$ cat src/rtl/uart_tx.sv
// uart_tx: byte-wide UART transmitter with one-deep holding register.
// Optional line-break generation when UART_TX_BREAK_EN is defined.
module uart_tx #(
  parameter int CLOCK_DIVIDER_WIDTH = 8
) (
  input  logic                           clock_i,
  input  logic                           reset_i,
  input  logic [CLOCK_DIVIDER_WIDTH-1:0] clock_divider_i,
  input  logic                           parity_bit_i,
  input  logic                           parity_even_i,
  input  logic [7:0]                     data_i,
  input  logic                           write_i,
`ifdef UART_TX_BREAK_EN
  input  logic                           break_i,
`endif
  output logic                           ready_o,
  output logic                           busy_o,
  output logic                           serial_o
);

  localparam int W = CLOCK_DIVIDER_WIDTH;
  localparam logic [W-1:0] ONE = W'(1);

`ifdef UART_TX_BREAK_EN
  typedef enum logic [2:0] {
    S_IDLE, S_START, S_DATA, S_PARITY, S_STOP, S_BREAK, S_MARK
  } state_e;
`else
  typedef enum logic [2:0] {
    S_IDLE, S_START, S_DATA, S_PARITY, S_STOP
  } state_e;
`endif

  state_e       state_q, state_d;
  logic [W-1:0] cnt_q, cnt_d;
  logic [W-1:0] div_q, div_d;
  logic [W-1:0] div_eff;
  logic [2:0]   bit_q, bit_d;
  logic [7:0]   sh_data_q, sh_data_d;
  logic         sh_pen_q, sh_pen_d;
  logic         sh_pev_q, sh_pev_d;
  logic         hold_vld_q, hold_vld_d;
  logic [7:0]   hold_data_q, hold_data_d;
  logic         hold_pen_q, hold_pen_d;
  logic         hold_pev_q, hold_pev_d;
  logic         serial_q, serial_d;
  logic         bit_done;
  logic         load;

  // A divider of zero behaves as one cycle per bit.
  assign div_eff  = (clock_divider_i == '0) ? ONE : clock_divider_i;
  assign bit_done = (cnt_q == div_q - ONE);

  // State and datapath registers.
  always_ff @(posedge clock_i) begin
    if (reset_i) begin
      state_q     <= S_IDLE;
      cnt_q       <= '0;
      div_q       <= ONE;
      bit_q       <= '0;
      sh_data_q   <= '0;
      sh_pen_q    <= 1'b0;
      sh_pev_q    <= 1'b0;
      hold_vld_q  <= 1'b0;
      hold_data_q <= '0;
      hold_pen_q  <= 1'b0;
      hold_pev_q  <= 1'b0;
      serial_q    <= 1'b1;
    end else begin
      state_q     <= state_d;
      cnt_q       <= cnt_d;
      div_q       <= div_d;
      bit_q       <= bit_d;
      sh_data_q   <= sh_data_d;
      sh_pen_q    <= sh_pen_d;
      sh_pev_q    <= sh_pev_d;
      hold_vld_q  <= hold_vld_d;
      hold_data_q <= hold_data_d;
      hold_pen_q  <= hold_pen_d;
      hold_pev_q  <= hold_pev_d;
      serial_q    <= serial_d;
    end
  end

  // Next state, bit timing, shifter load and holding-register writes.
  always_comb begin
    state_d     = state_q;
    bit_d       = bit_q;
    div_d       = div_q;
    sh_data_d   = sh_data_q;
    sh_pen_d    = sh_pen_q;
    sh_pev_d    = sh_pev_q;
    hold_vld_d  = hold_vld_q;
    hold_data_d = hold_data_q;
    hold_pen_d  = hold_pen_q;
    hold_pev_d  = hold_pev_q;
    load        = 1'b0;

    unique case (state_q)
      S_IDLE: begin
`ifdef UART_TX_BREAK_EN
        if (break_i) state_d = S_BREAK;
        else
`endif
        if (hold_vld_q) state_d = S_START;
      end
      S_START: begin
        if (bit_done) begin
          state_d = S_DATA;
          bit_d   = '0;
        end
      end
      S_DATA: begin
        if (bit_done) begin
          if (bit_q == 3'd7) state_d = sh_pen_q ? S_PARITY : S_STOP;
          else bit_d = bit_q + 3'd1;
        end
      end
      S_PARITY: begin
        if (bit_done) state_d = S_STOP;
      end
      S_STOP: begin
        if (bit_done) begin
`ifdef UART_TX_BREAK_EN
          if (break_i) state_d = S_BREAK;
          else
`endif
          if (hold_vld_q) state_d = S_START;
          else state_d = S_IDLE;
        end
      end
`ifdef UART_TX_BREAK_EN
      S_BREAK: begin
        if (!break_i) state_d = S_MARK;
      end
      S_MARK: begin
        if (bit_done) state_d = hold_vld_q ? S_START : S_IDLE;
      end
`endif
      default: state_d = S_IDLE;
    endcase

    // Frame start: take the buffered byte and freeze the bit period.
    if (state_d == S_START && state_q != S_START) begin
      load       = 1'b1;
      sh_data_d  = hold_data_q;
      sh_pen_d   = hold_pen_q;
      sh_pev_d   = hold_pev_q;
      hold_vld_d = 1'b0;
      div_d      = div_eff;
    end
`ifdef UART_TX_BREAK_EN
    if (state_d == S_BREAK && state_q != S_BREAK) div_d = div_eff;
`endif

    if (write_i && !hold_vld_q) begin
      hold_vld_d  = 1'b1;
      hold_data_d = data_i;
      hold_pen_d  = parity_bit_i;
      hold_pev_d  = parity_even_i;
    end
  end

  // Bit-period counter: restarts on every bit boundary, parked when idle.
  always_comb begin
    cnt_d = cnt_q + ONE;
    if (bit_done || load || state_q == S_IDLE) cnt_d = '0;
`ifdef UART_TX_BREAK_EN
    if (state_q == S_BREAK) cnt_d = '0;
`endif
  end

  // Line level for the state being entered, registered into serial_q.
  always_comb begin
    serial_d = 1'b1;
    unique case (state_d)
      S_IDLE:   serial_d = 1'b1;
      S_START:  serial_d = 1'b0;
      S_DATA:   serial_d = sh_data_q[bit_d];
      S_PARITY: serial_d = sh_pev_q ? ^sh_data_q : ~^sh_data_q;
      S_STOP:   serial_d = 1'b1;
`ifdef UART_TX_BREAK_EN
      S_BREAK:  serial_d = 1'b0;
      S_MARK:   serial_d = 1'b1;
`endif
      default:  serial_d = 1'b1;
    endcase
  end

  assign ready_o  = ~hold_vld_q;
  assign busy_o   = (state_q != S_IDLE);
  assign serial_o = serial_q;

endmodule

$ cat config.mk
export PLATFORM = asap7
export DESIGN_NAME = uart_tx
export DESIGN_NICKNAME = d
export VERILOG_FILES = /design/src/rtl/uart_tx.sv
export SDC_FILE = /design/constraint.sdc
export NUM_CORES = 1
export LEC_CHECK = 0
export BUFFER_PORTS_ARGS = -buffer_cell BUFx2_ASAP7_75t_R
export CAP_MARGIN = 20
export CORE_AREA = 1 1 11.2 11.4
export CORNER = BC
export CTS_CLUSTER_DIAMETER = 5
export DETAILED_ROUTE_END_ITERATION = 6
export DIE_AREA = 0 0 12.2 12.4
export GPL_TIMING_DRIVEN = 0
export PLACE_DENSITY = 0.63
export SYNTH_ARGS = -nofsm -noshare
export SYNTH_HDL_FRONTEND = slang
export SYNTH_SLANG_ARGS = --single-unit
$ cat constraint.sdc
# times in ps, capacitances in fF
create_clock -name clock_i -period 250 [get_ports clock_i]
set_input_delay 12.5 -clock clock_i [delete_from_list [all_inputs] [get_ports clock_i]]
set_output_delay 12.5 -clock clock_i [all_outputs]
set_load 10 [all_outputs]
$ cat asap7_excerpts/config.mk
# Excerpt of asap7/config.mk
# The design's config.mk overrides what is set with ?=.
export DONT_USE_CELLS          = *x1p*_ASAP7* *xp*_ASAP7*
export DONT_USE_CELLS          += SDF* ICG*
export PLACE_DENSITY ?= 0.60
export MIN_ROUTING_LAYER       ?= M2
export MIN_CLK_ROUTING_LAYER   ?= M4
export MAX_ROUTING_LAYER       ?= M7
$ cat asap7_excerpts/tech.lef
# Excerpt of asap7/lef/asap7_tech_1x_201209.lef
LAYER M1
  TYPE ROUTING ;
  DIRECTION VERTICAL ;
  PITCH 0.036 ;
  WIDTH 0.018 ;
END M1
LAYER M2
  TYPE ROUTING ;
  DIRECTION HORIZONTAL ;
  WIDTH 0.018 ;
  PITCH 0.045 0.036 ;
END M2
LAYER M3
  TYPE ROUTING ;
  DIRECTION VERTICAL ;
  PITCH 0.036 ;
  WIDTH 0.018 ;
END M3
LAYER M4
  TYPE ROUTING ;
  DIRECTION HORIZONTAL ;
  PITCH 0.048 ;
  WIDTH 0.024 ;
END M4
LAYER M5
  TYPE ROUTING ;
  DIRECTION VERTICAL ;
  PITCH 0.048 ;
  WIDTH 0.024 ;
END M5
LAYER M6
  TYPE ROUTING ;
  DIRECTION HORIZONTAL ;
  PITCH 0.064 ;
  WIDTH 0.032 ;
END M6
LAYER M7
  TYPE ROUTING ;
  DIRECTION VERTICAL ;
  PITCH 0.064 ;
  WIDTH 0.032 ;
  TYPE ROUTING ;
  DIRECTION VERTICAL ;
END M7
# Excerpt of asap7/lef/asap7sc7p5t_28_R_1x_220121a.lef
SITE asap7sc7p5t
  CLASS CORE ;
  SIZE 0.054 BY 0.270 ;
END asap7sc7p5t
$ cat asap7_excerpts/setRC.tcl
# Excerpt of asap7/setRC.tcl
# kohm/um and fF/um, for estimates until the routed wires are extracted.
set_layer_rc -layer M2 -resistance 4.62311E-02 -capacitance 1.84542E-01
set_layer_rc -layer M3 -resistance 3.63251E-02 -capacitance 1.53955E-01
set_layer_rc -layer M4 -resistance 2.03083E-02 -capacitance 1.89434E-01
set_layer_rc -layer M5 -resistance 1.93005E-02 -capacitance 1.71593E-01
set_layer_rc -layer M6 -resistance 1.18619E-02 -capacitance 1.76146E-01
set_layer_rc -layer M7 -resistance 1.25311E-02 -capacitance 1.47030E-01
set_wire_rc -signal -resistance 3.23151E-02 -capacitance 1.73323E-01
set_wire_rc -clock -resistance 5.13971E-02 -capacitance 1.44549E-01
$ cat asap7_excerpts/cells.lib
/* An excerpt, not the whole library; the values are those that the flow read. It holds, for a
   selection of cell families, the type with the most instances after synthesis of run 1. It also
   covers part of the worst setup path after synthesis of run 1. Some of that path's arcs have their
   delay table, with only the index points near the path's slews and loads. Of an arc's conditions,
   only those that set its delay on the path are kept. The other tables are samples, cut to their
   first index points. Units and nominal conditions, the same in each file, are given once.
   Everything else is left out. */
/* asap7/lib/NLDM/asap7sc7p5t_AO_RVT_FF_nldm_211120.lib.gz */
library (asap7sc7p5t_AO_RVT_FF_nldm_211120) {
  delay_model : table_lookup;
  capacitive_load_unit (1,ff);
  leakage_power_unit : "1pW";
  time_unit : "1ps";
  voltage_unit : "1V";
  nom_temperature : 0;
  nom_voltage : 0.77;
  operating_conditions (PVT_0P77V_0C) {
    process : 1;
    temperature : 0;
    voltage : 0.77;
  }
  lu_table_template (delay_template_7x7_x1) {
    variable_1 : input_net_transition;
    variable_2 : total_output_net_capacitance;
  }
  cell (AO32x1_ASAP7_75t_R) {
    area : 0.11664;
    pin (Y) {
      direction : output;
      function : "(A1 * A2 * A3) + (B1 * B2)";
      max_capacitance : 46.08;
      timing () {
        related_pin : "A3";
        timing_sense : positive_unate;
        timing_type : combinational;
        when : "(A1 * A2 * B1 * !B2)";
        cell_fall (delay_template_7x7_x1) {
          index_1 ("5, 10");
          index_2 ("0.72, 1.44");
          values ( \
            "21.8081, 24.2785", \
            "22.9858, 25.4616" \
          );
        }
      }
    }
    pin (A1) {
      direction : input;
      capacitance : 0.555933;
    }
    pin (A2) {
      direction : input;
      capacitance : 0.469737;
    }
    pin (A3) {
      direction : input;
      capacitance : 0.517448;
    }
    pin (B1) {
      direction : input;
      capacitance : 0.485909;
    }
    pin (B2) {
      direction : input;
      capacitance : 0.443089;
    }
  }
}
/* asap7/lib/NLDM/asap7sc7p5t_INVBUF_RVT_FF_nldm_220122.lib.gz */
library (asap7sc7p5t_INVBUF_RVT_FF_nldm_211120) {
  lu_table_template (delay_template_7x7_x1) {
    variable_1 : input_net_transition;
    variable_2 : total_output_net_capacitance;
  }
  cell (BUFx6f_ASAP7_75t_R) {
    area : 0.1458;
    pin (Y) {
      direction : output;
      function : "A";
      max_capacitance : 184.32;
      timing () {
        related_pin : "A";
        timing_sense : positive_unate;
        timing_type : combinational;
        cell_rise (delay_template_7x7_x1) {
          index_1 ("10, 20");
          index_2 ("5.76, 11.52");
          values ( \
            "14.4453, 17.3573", \
            "17.0001, 19.9247" \
          );
        }
      }
    }
    pin (A) {
      direction : input;
      capacitance : 1.33316;
    }
  }
}
/* asap7/lib/NLDM/asap7sc7p5t_OA_RVT_FF_nldm_211120.lib.gz */
library (asap7sc7p5t_OA_RVT_FF_nldm_211120) {
  lu_table_template (delay_template_7x7_x1) {
    variable_1 : input_net_transition;
    variable_2 : total_output_net_capacitance;
  }
  cell (OA211x2_ASAP7_75t_R) {
    area : 0.11664;
    leakage_power () {
      value : 109.87;
    }
    pin (Y) {
      direction : output;
      function : "(A1 * B * C) + (A2 * B * C)";
      max_capacitance : 92.16;
    }
    pin (A1) {
      direction : input;
      capacitance : 0.541166;
    }
    pin (A2) {
      direction : input;
      capacitance : 0.570419;
    }
    pin (B) {
      direction : input;
      capacitance : 0.437017;
    }
    pin (C) {
      direction : input;
      capacitance : 0.447261;
    }
  }
  cell (OA33x2_ASAP7_75t_R) {
    area : 0.1458;
    pin (Y) {
      direction : output;
      function : "(A1 * B1) + (A1 * B2) + (A1 * B3) + (A2 * B1) + (A2 * B2) + (A2 * B3) + (A3 * B1) + (A3 * B2) + (A3 * B3)";
      max_capacitance : 92.16;
      timing () {
        related_pin : "B1";
        timing_sense : positive_unate;
        timing_type : combinational;
        when : "(A1 * !A2 * !A3 * !B2 * !B3)";
        cell_fall (delay_template_7x7_x1) {
          index_1 ("5, 10");
          index_2 ("1.44, 2.88");
          values ( \
            "26.1078, 29.4156", \
            "26.9047, 30.2024" \
          );
        }
      }
    }
    pin (A1) {
      direction : input;
      capacitance : 0.578531;
    }
    pin (A2) {
      direction : input;
      capacitance : 0.549407;
    }
    pin (A3) {
      direction : input;
      capacitance : 0.613542;
    }
    pin (B1) {
      direction : input;
      capacitance : 0.612837;
    }
    pin (B2) {
      direction : input;
      capacitance : 0.593412;
    }
    pin (B3) {
      direction : input;
      capacitance : 0.648884;
    }
  }
}
/* asap7/lib/NLDM/asap7sc7p5t_SIMPLE_RVT_FF_nldm_211120.lib.gz */
library (asap7sc7p5t_SIMPLE_RVT_FF_nldm_250407) {
  lu_table_template (delay_template_7x7) {
    variable_1 : input_net_transition;
    variable_2 : total_output_net_capacitance;
  }
  cell (AND5x1_ASAP7_75t_R) {
    area : 0.11664;
    pin (Y) {
      direction : output;
      function : "(A * B * C * D * E)";
      max_capacitance : 368.64;
      timing () {
        related_pin : "C";
        timing_sense : positive_unate;
        timing_type : combinational;
        cell_rise (delay_template_7x7) {
          index_1 ("10, 20");
          index_2 ("5.76, 11.52");
          values ( \
            "42.8791, 58.7997", \
            "44.4403, 60.3535" \
          );
        }
      }
    }
    pin (A) {
      direction : input;
      capacitance : 0.565781;
    }
    pin (B) {
      direction : input;
      capacitance : 0.521039;
    }
    pin (C) {
      direction : input;
      capacitance : 0.519626;
    }
    pin (D) {
      direction : input;
      capacitance : 0.519304;
    }
    pin (E) {
      direction : input;
      capacitance : 0.560405;
    }
  }
  cell (NAND2x1_ASAP7_75t_R) {
    area : 0.08748;
    cell_leakage_power : 73.0228;
    leakage_power () {
      value : 73.0228;
    }
    pin (Y) {
      direction : output;
      function : "(!A) + (!B)";
      max_capacitance : 46.08;
    }
    pin (A) {
      direction : input;
      capacitance : 1.07898;
    }
    pin (B) {
      direction : input;
      capacitance : 1.08055;
    }
  }
  cell (OR4x2_ASAP7_75t_R) {
    area : 0.11664;
    pin (Y) {
      direction : output;
      function : "(A) + (B) + (C) + (D)";
      max_capacitance : 92.16;
      timing () {
        related_pin : "D";
        timing_sense : positive_unate;
        timing_type : combinational;
        cell_rise (delay_template_7x7) {
          index_1 ("10, 20");
          index_2 ("2.88, 5.76, 11.52");
          values ( \
            "16.7087, 20.8287, 28.6217", \
            "19.5627, 23.6599, 31.4536" \
          );
        }
      }
    }
    pin (A) {
      direction : input;
      capacitance : 0.656953;
    }
    pin (B) {
      direction : input;
      capacitance : 0.61397;
    }
    pin (C) {
      direction : input;
      capacitance : 0.611683;
    }
    pin (D) {
      direction : input;
      capacitance : 0.629715;
    }
  }
}
/* asap7/lib/NLDM/asap7sc7p5t_SEQ_RVT_FF_nldm_220123.lib */
library (asap7sc7p5t_SEQ_RVT_FF_nldm_220123) {
  lu_table_template (delay_template_7x7) {
    variable_1 : input_net_transition;
    variable_2 : total_output_net_capacitance;
  }
  power_lut_template (passive_power_template_7x1) {
    variable_1 : input_transition_time;
  }
  cell (DFFHQNx1_ASAP7_75t_R) {
    area : 0.2916;
    leakage_power () {
      value : 150.698;
    }
    pin (QN) {
      direction : output;
      function : "IQN";
      max_capacitance : 46.08;
      timing () {
        related_pin : "CLK";
        timing_sense : non_unate;
        timing_type : rising_edge;
        cell_rise (delay_template_7x7) {
          index_1 ("5, 10, 20");
          index_2 ("0.72, 1.44");
          values ( \
            "33.7549, 37.0862", \
            "35.3278, 38.6193", \
            "37.8917, 41.225" \
          );
        }
      }
    }
    pin (CLK) {
      direction : input;
      capacitance : 0.52201;
      internal_power () {
        when : "(!D * !QN)";
        fall_power (passive_power_template_7x1) {
          index_1 ("5, 10");
          values ( \
            "0.729938, 0.724046" \
          );
        }
      }
    }
    pin (D) {
      direction : input;
      capacitance : 0.62135;
    }
    ff (IQN,IQNN) {
      clocked_on : "CLK";
      next_state : "!D";
    }
  }
}
* The excerpt's cells in the synthesized netlist of run 1
** Instances and area
- DFFHQNx1 :: count 44, area 12.830 µm²
- NAND2x1 :: count 35, area 3.062 µm²
- OA211x2 :: count 31, area 3.616 µm²
- AND5x1 :: count 7, area 0.816 µm²
- BUFx6f :: count 3, area 0.437 µm²
- OA33x2 :: count 1, area 0.146 µm²
- AO32x1 :: count 1, area 0.117 µm²
- OR4x2 :: count 1, area 0.117 µm²
- other types (27) :: count 144, area 14.332 µm²
- all cells :: count 267, area 35.473 µm²

* Slew, load and delay along the worst setup path after synthesis of run 1
Ideal clock, no wire load.
** Start of the path
- Kind :: flip-flop to flip-flop
- Launch clock arrival :: 0.0 ps
** Arc by arc
- DFFHQNx1 :: timing arc CLK -> QN, edges rise -> rise, slew at the input 0.0 ps, load 1.33 fF, arc delay 35.1 ps
- BUFx6f :: timing arc A -> Y, edges rise -> rise, slew at the input 16.7 ps, load 5.96 fF, arc delay 16.3 ps
- AND4x2 :: timing arc A -> Y, edges rise -> rise, slew at the input 9.5 ps, load 3.93 fF, arc delay 30.1 ps
- AND5x1 :: timing arc C -> Y, edges rise -> rise, slew at the input 20.0 ps, load 0.62 fF, arc delay 30.2 ps
- OR4x2 :: timing arc D -> Y, edges rise -> rise, slew at the input 12.2 ps, load 3.71 fF, arc delay 18.5 ps
- AND4x2 :: timing arc A -> Y, edges rise -> rise, slew at the input 14.0 ps, load 2.57 fF, arc delay 28.6 ps
- BUFx6f :: timing arc A -> Y, edges rise -> rise, slew at the input 15.6 ps, load 8.47 fF, arc delay 17.2 ps
- AOI22x1 :: timing arc B1 -> Y, edges rise -> fall, slew at the input 12.0 ps, load 3.74 fF, arc delay 14.8 ps
- OA211x2 :: timing arc B -> Y, edges fall -> fall, slew at the input 25.2 ps, load 0.51 fF, arc delay 30.2 ps
- AO32x1 :: timing arc A3 -> Y, edges fall -> fall, slew at the input 8.9 ps, load 0.61 fF, arc delay 22.4 ps
- OA33x2 :: timing arc B1 -> Y, edges fall -> fall, slew at the input 8.2 ps, load 0.62 fF, arc delay 24.7 ps
** At the end point
- Arrival time :: 268.2 ps
- Required time :: 239.3 ps
- Slack :: -28.9 ps

==> results.py, run 1 <==
metrics = {
    "critical_path": {
        "crit_path_end_kind": "flip-flop",
        "cp_max_fo": 6,
        "critPathLaunchType": "flip-flop",
        "worstPathRequired_ps": 285,
        "criticalPathCategory": "flip-flop to flip-flop",
        "reg2reg_slack_ps": -28,
        "critPathArrivalTime_ps": 313,
    },
    "drt": {
        "dr.first_iter.drc_count": 56,
        "routed_wl_microns": 685,
        "route.m4.wl_microns": 46,
        "drtAntennaViolNets": 0,
        "m3_wirelength_microns": 336,
        "dr.pass1.iters": 4,
        "via_count": 2621,
        "post_drt_via_cell_ratio": 6.20,
        "wl_per_cell_microns": 1.62,
        "drc": 0,
        "wl_m2_microns": 286,
    },
    "timing": {
        "max_slew_margin_pct": 85.8,
        "hold_violations": 0,
        "clock_skew_ps": 4.51,
        "maxSlewViolCount": 0,
        "setup_ws_ps": -28.4,
        "setup_viol_count_final": 24,
        "fin_crit_sh_pct": 111,
        "worstMarginPinSlew_ps": 45.5,
        "max_freq_ghz": 3.59,
        "setup_tns_ps": -413,
        "period_needed_ps": 278,
        "rsz0062_at_grt": "yes",
        "worst_hold_slack_ps": 5.51,
    },
    "floorplan": {
        "design.core.area_sq_um": 104,
        "start_util_pct": 34.1,
        "rows": 38,
        "die_y_microns": 12.4,
        "die_w_microns": 12.2,
        "boundaryPins": 24,
        "die-area_sq_um": 151,
    },
    "synthesis": {
        "seq_area_frac_synth_pct": 36.2,
        "synth_nets": 288,
        "synthesis.area_sq_um": 35.5,
        "synth-seq-cells": 44,
        "yosys_warnings": 1,
        "synthCells": 267,
        "synth.distinct_cells": 35,
        "syn_area_per_cell_sq_um": 0.133,
    },
    "pwr": {
        "p_leak_nw": 30.3,
        "power.density_nw_per_um2": 18200,
        "vdd_drop_max_mv": 5.12,
    },
    "finish": {
        "antenna_cells": 0,
        "syn_to_final_growth_pct": 27.3,
        "nNetsFinal": 367,
        "postLayoutCellArea_sq_um": 45.2,
        "drive_gt1_share_pct": 55.6,
    },
    "clock_tree": {
        "numClockSinks": 44,
        "cts.clk_slew.worst_paths_ps": 35,
        "root_buffer": "BUFx2",
        "cts_tree": "done",
        "clock_latency_ps": 44,
        "cts.path.max_buffers": 2,
        "cts_buffers": 5,
        "htreeDepth": 2,
    },
    "global_routing": {
        "grt-ovfl-total": 0,
        "grt_pass1_wl_microns": 1130,
        "track_usage_pct": 5.78,
        "grt_pass1_vias": 2437,
        "grt_start_max_net_pins": 17,
    },
    "min_path": {
        "worstHoldPathType": "primary input to flip-flop",
    },
    "placed_design": {
        "pre_cts_slack_ps": -44.8,
        "hpwl_microns": 473,
        "placed_area_sq_um": 39.5,
        "finalWeightedCongestion": 0.535,
        "io_buffers": 22,
    },
    "status": {
        "status": "finished, violations left",
        "violations": "negative setup slack",
    },
    "job": {
        "maxCapViolCount": 0,
    },
}
## report_power, final
part           switching [mW]  internal [mW]  leakage (nW)
Sequential             0.0261          0.304          7.27
Combinational           0.149          0.194          22.6
Clock                   0.107         0.0397         0.480
Total                   0.282          0.538          30.3
## flip-flops by register name, summed over array words and instances (netlist names), 3 cells and up
register,cells
bit_q,3
div_q,8
cnt_q,8
state_q,3
sh_data_q,8
hold_data_q,8
## stage by stage
step	std cells	power, mW	util, %
floorplan	267	0.592	-
global placement	365	0.624	37.9
detailed placement	365	0.625	37.9
CTS	421	0.807	42.8
global route	423	0.845	43.4
finish	423	0.820	43.4
## Yosys cell counts, drive strengths merged
library cell  instances  area [sq um]
AND2                  9         0.787
AND3                 10         0.875
AND4                  6         0.685
AND5                  7         0.816
AO21                  4         0.350
AO211                 1         0.233
AO22                  1         0.131
AO32                  1         0.117
AOI21                 3         0.350
AOI211                2         0.350
AOI22                 1         0.146
BUF                  14          1.24
DFFHQN               44          12.8
INV                  29          1.27
NAND2                35          3.06
NAND3                 2         0.321
NOR2                  4         0.350
NOR3                  2         0.321
OA21                  7         0.714
OA211                31          3.62
OA22                  1         0.146
OA31                  1         0.219
OA33                  1         0.146
OAI21                 5         0.583
OAI22                 1         0.146
OR2                   7         0.612
OR3                  10         0.962
OR4                   7         0.729
XNOR2                14          2.25
XOR2                  7          1.12
## area by class of cell
type,count,area (sq um)
Buffer,13,1.31
Clock buffer,5,0.365
Clock inverter,3,0.539
Fill cell,511,59.0
Inverter,29,1.31
Multi-Input combinational cell,180,20.6
Sequential cell,44,12.9
Tap cell,76,2.22
Timing Repair Buffer,73,5.90
## per-layer routing
metal  share of wire (%)  GRT usage (%)
M2                    42           12.7
M3                    49           12.0
M4                   6.7           1.71
M5                   2.3           1.60
M6                     0              0
M7                     0              0
## cell families (layout without fill, tap and decap cells)
kind of cell | after synthesis | after routing | share of synthesized area (%)
compound gates | 60 | 60 | 20.4
xor+xnor | 21 | 21 | 9.49
flops | 44 | 44 | 36.2
simple gates | 99 | 99 | 26.8
buf+inv | 43 | 123 | 7.07
## cells in the final DEF, fill, tap and decap left out, drive strengths merged
master / n
BUF: 91
DFFHQN: 44
NAND2: 35
OA211: 31
INV: 31
XNOR2: 14
AND3: 10
OR3: 10
AND2: 9
XOR2: 7
AND5: 7
OR2: 7
OA21: 7
OR4: 7
AND4: 6
OAI21: 5
NOR2: 4
AO21: 4
AOI21: 3
AOI211: 2
NOR3: 2
NAND3: 2
AOI22: 1
OA31: 1
OA22: 1
AO32: 1
AO211: 1
AO22: 1
OAI22: 1
OA33: 1
CKINVDC: 1
## worst max-delay path, cell delays in order, from the launching register on
cell and delay, ps:
DFFHQNx1 53, AND4x2 37, AOI211x1 14, OR4x2 35, AND4x2 17, BUFx6f 15, OR3x4 32, OA211x2 30
NAND3x1 12, OA33x2 21
## worst paths after layout
kind / start / end / depth (start not counted)
worst min-delay path: clock_divider_i[1] / div_q[1] / 3
worst max-delay path: div_q[2] / serial_o / 9
worst max register to register: div_q[2] / serial_o / 9
worst min register to register: cnt_q[5] / cnt_q[5] / 2
## what timing repair did
action                                  4_1_cts  5_1_grt
cloned                                        3        0
hold endpoints to repair                     19        0
resized for setup                            14       10
endpoints found under the setup margin       30       32
hold buffers                                 33        0
setup buffers                                12        3
pin swaps                                     9        7
Note: power is estimated with default switching activity, not from simulation.
==> inputs of run 2 (changes only) <==
Settings changed: BUFFER_PORTS_ARGS -buffer_cell BUFx2_ASAP7_75t_R to -buffer_cell BUFx4_ASAP7_75t_R, CORE_AREA 1 1 11.2 11.4 to 1.5 1.5 11.7 11.9, DIE_AREA 0 0 12.2 12.4 to 0 0 13.2 13.4.
==> run 2 against run 1 <==
Against the previous run:
- the run still ends with negative setup slack unresolved
- routed wire length fell by 2.6%
- count of clock-buffer cells in the layout up 2
- clock power up 44%
- hold slack lost 1.9 ps
- global-route usage fell by 1.1 points
- die area is 17% higher
- clock skew shrank 0.31 ps
- worst setup slack worse by 1.5 ps
- utilization fell by 0.60 points
- final cell count is 4.3% lower
==> results.py, run 2 (synthesis gave the netlist of run 1 again) <==
metrics = {
    "floorplan": {
        "die-area_sq_um": 177,
        "rows": 38,
        "boundaryPins": 24,
        "start_util_pct": 34.1,
        "design.core.area_sq_um": 104,
        "die_y_microns": 13.4,
        "die_w_microns": 13.2,
    },
    "timing": {
        "fin_crit_sh_pct": 112,
        "worst_hold_slack_ps": 3.57,
        "setup_ws_ps": -29.8,
        "maxSlewViolCount": 0,
        "period_needed_ps": 280,
        "max_slew_margin_pct": 86.7,
        "rsz0062_at_grt": "yes",
        "max_freq_ghz": 3.57,
        "setup_viol_count_final": 21,
        "clock_skew_ps": 4.20,
        "worstMarginPinSlew_ps": 42.7,
        "hold_violations": 0,
    },
    "pwr": {
        "p_sw_share_pct": 30.7,
        "vdd_drop_max_mv": 4.16,
        "power.density_nw_per_um2": 19600,
        "p_seq_share_pct": 37.7,
        "p_leak_nw": 30.0,
        "p_switching_mw": 0.269,
        "power.internal_mw": 0.606,
        "pwr-share-clk_pct": 24.3,
        "power_frac_comb_pct": 38.1,
    },
    "critical_path": {
        "crit-reg2reg-launch": "div_q[2]",
        "path_buf_inv": 1,
        "cpMostUsedCell": "AND4x2",
        "crit_family": "simple AND/OR/NAND/NOR gates",
        "worstPathRequired_ps": 284,
        "crit_path_end_kind": "flip-flop",
        "critPathLaunchType": "flip-flop",
        "max_stage_delay_ps": 52,
        "critPathArrivalTime_ps": 314,
        "crit_start": "div_q[2]",
        "critical-path-slowest-cell": "DFFHQNx1",
        "criticalPathCategory": "flip-flop to flip-flop",
        "crit_chain": "AND4x2 > AND5x1 > OR4x2 > AND4x2 > BUFx3 > AO21x1 > AND4x2 > AO32x1 > OA33x2",
        "cp_max_fo": 5,
    },
    "global_routing": {
        "grt-ovfl-total": 0,
        "grt_start_max_net_pins": 16,
        "grt_pass1_vias": 2382,
        "track_usage_pct": 4.63,
        "grt_pass1_wl_microns": 1090,
    },
    "finish": {
        "postLayoutCellArea_sq_um": 44.5,
        "post-route-util_pct": 42.7,
        "nNetsFinal": 349,
        "syn_to_final_growth_pct": 25.5,
        "drive_gt1_share_pct": 52.0,
        "layout_common_cells": "DFFHQNx1 (41), NAND2x1 (33), BUFx2 (31), OA211x2 (31), INVx1 (29)",
        "antenna_cells": 0,
        "final_common_cell": "DFFHQNx1",
    },
    "drt": {
        "drc": 0,
        "dr.first_iter.drc_count": 78,
        "via_count": 2495,
        "routed_wl_microns": 667,
        "post_drt_via_cell_ratio": 6.16,
        "wl_per_cell_microns": 1.65,
        "drtAntennaViolNets": 0,
        "dr.pass1.iters": 4,
    },
    "placed_design": {
        "placed_area_sq_um": 40.2,
        "finalWeightedCongestion": 0.520,
        "hpwl_microns": 491,
        "io_buffers": 22,
    },
    "clock_tree": {
        "clock_latency_ps": 42,
        "cts_tree": "done",
        "root_buffer": "BUFx2",
        "htreeDepth": 2,
        "numClockSinks": 44,
        "cts.path.max_buffers": 2,
        "cts.clk_slew.worst_paths_ps": 33,
        "cts_buffers": 5,
    },
    "job": {
        "maxCapViolCount": 0,
    },
    "status": {
        "status": "finished, violations left",
        "violations": "negative setup slack",
    },
    "min_path": {
        "worstHoldPathType": "primary input to flip-flop",
        "hp-start": "clock_divider_i[0]",
    },
}
run 2: cell types whose count changed in the layout (fill, tap and decap cells not counted), moves of 2 or more:
cell,previous run,this run
BUFx2,68,31
BUFx4,0,22
AND2x2,6,9
AND2x4,3,0
BUFx3,12,10
run 2: what timing repair did:
item	in CTS	in global routing
setup endpoints to repair	30	30
hold buffers	18	0
setup buffers	11	1
cloned	3	0
gates resized for setup	11	6
pin swaps	6	1
endpoints found under the hold margin	19	0
run 2: final timing paths:
check        depth (start not counted)  endpoint  slack [ps]
max                                  9  serial_o         -30
min                                  3  div_q[0]           4
max reg2reg                          9  serial_o         -30
min reg2reg                          2  cnt_q[5]          52
run 2: metrics by stage:
stage                     power (mW)  TNS (ps)  setup slack [ps]  cells
after CTS                      0.869      -378             -28.4    405
after global routing           0.899      -532             -36.0    405
final                          0.874      -397             -29.8    405
after global placement         0.630      -497             -43.0    365
after floorplan                0.592      -110             -27.9    267
after detailed placement       0.632      -527             -43.4    365
run 2: layer usage:
| metal | track usage (%) | vias to the layer above | wire (microns) |
|---|---|---|---|
| M7 | 0 | - | 0 |
| M6 | 0 | 0 | 0 |
| M5 | 1.59 | 0 | 19 |
| M4 | 1.55 | 13 | 48 |
| M3 | 9.18 | 86 | 323 |
| M2 | 10.2 | 1342 | 276 |
| M1 | - | 1054 | - |
run 2: final cells by class:
| cell class | instances | area (sq um) |
|---|---|---|
| Inverter | 29 | 1.27 |
| Buffer | 13 | 1.31 |
| Timing Repair Buffer | 55 | 5.13 |
| Sequential cell | 44 | 12.9 |
| Fill cell | 514 | 59.6 |
| Tap cell | 76 | 2.22 |
| Multi-Input combinational cell | 180 | 20.4 |
| Clock buffer | 7 | 1.04 |
| Clock inverter | 1 | 0.321 |
run 2: power groups by stage:
stage | logic [mW] | clock network (mW) | registers [mW]
3_3_place_gp | 0.291 | 0 | 0.340
6_report | 0.333 | 0.212 | 0.330
2_1_floorplan | 0.253 | 0 | 0.339
5_1_grt | 0.346 | 0.221 | 0.331
3_5_place_dp | 0.292 | 0 | 0.340
4_1_cts | 0.326 | 0.213 | 0.329
run 2: tightest hold or removal path: cells and delay by family:
kind,cells,cell delay (ps)
simple gates,1,17
buf+inv,1,15
compound gates,1,15
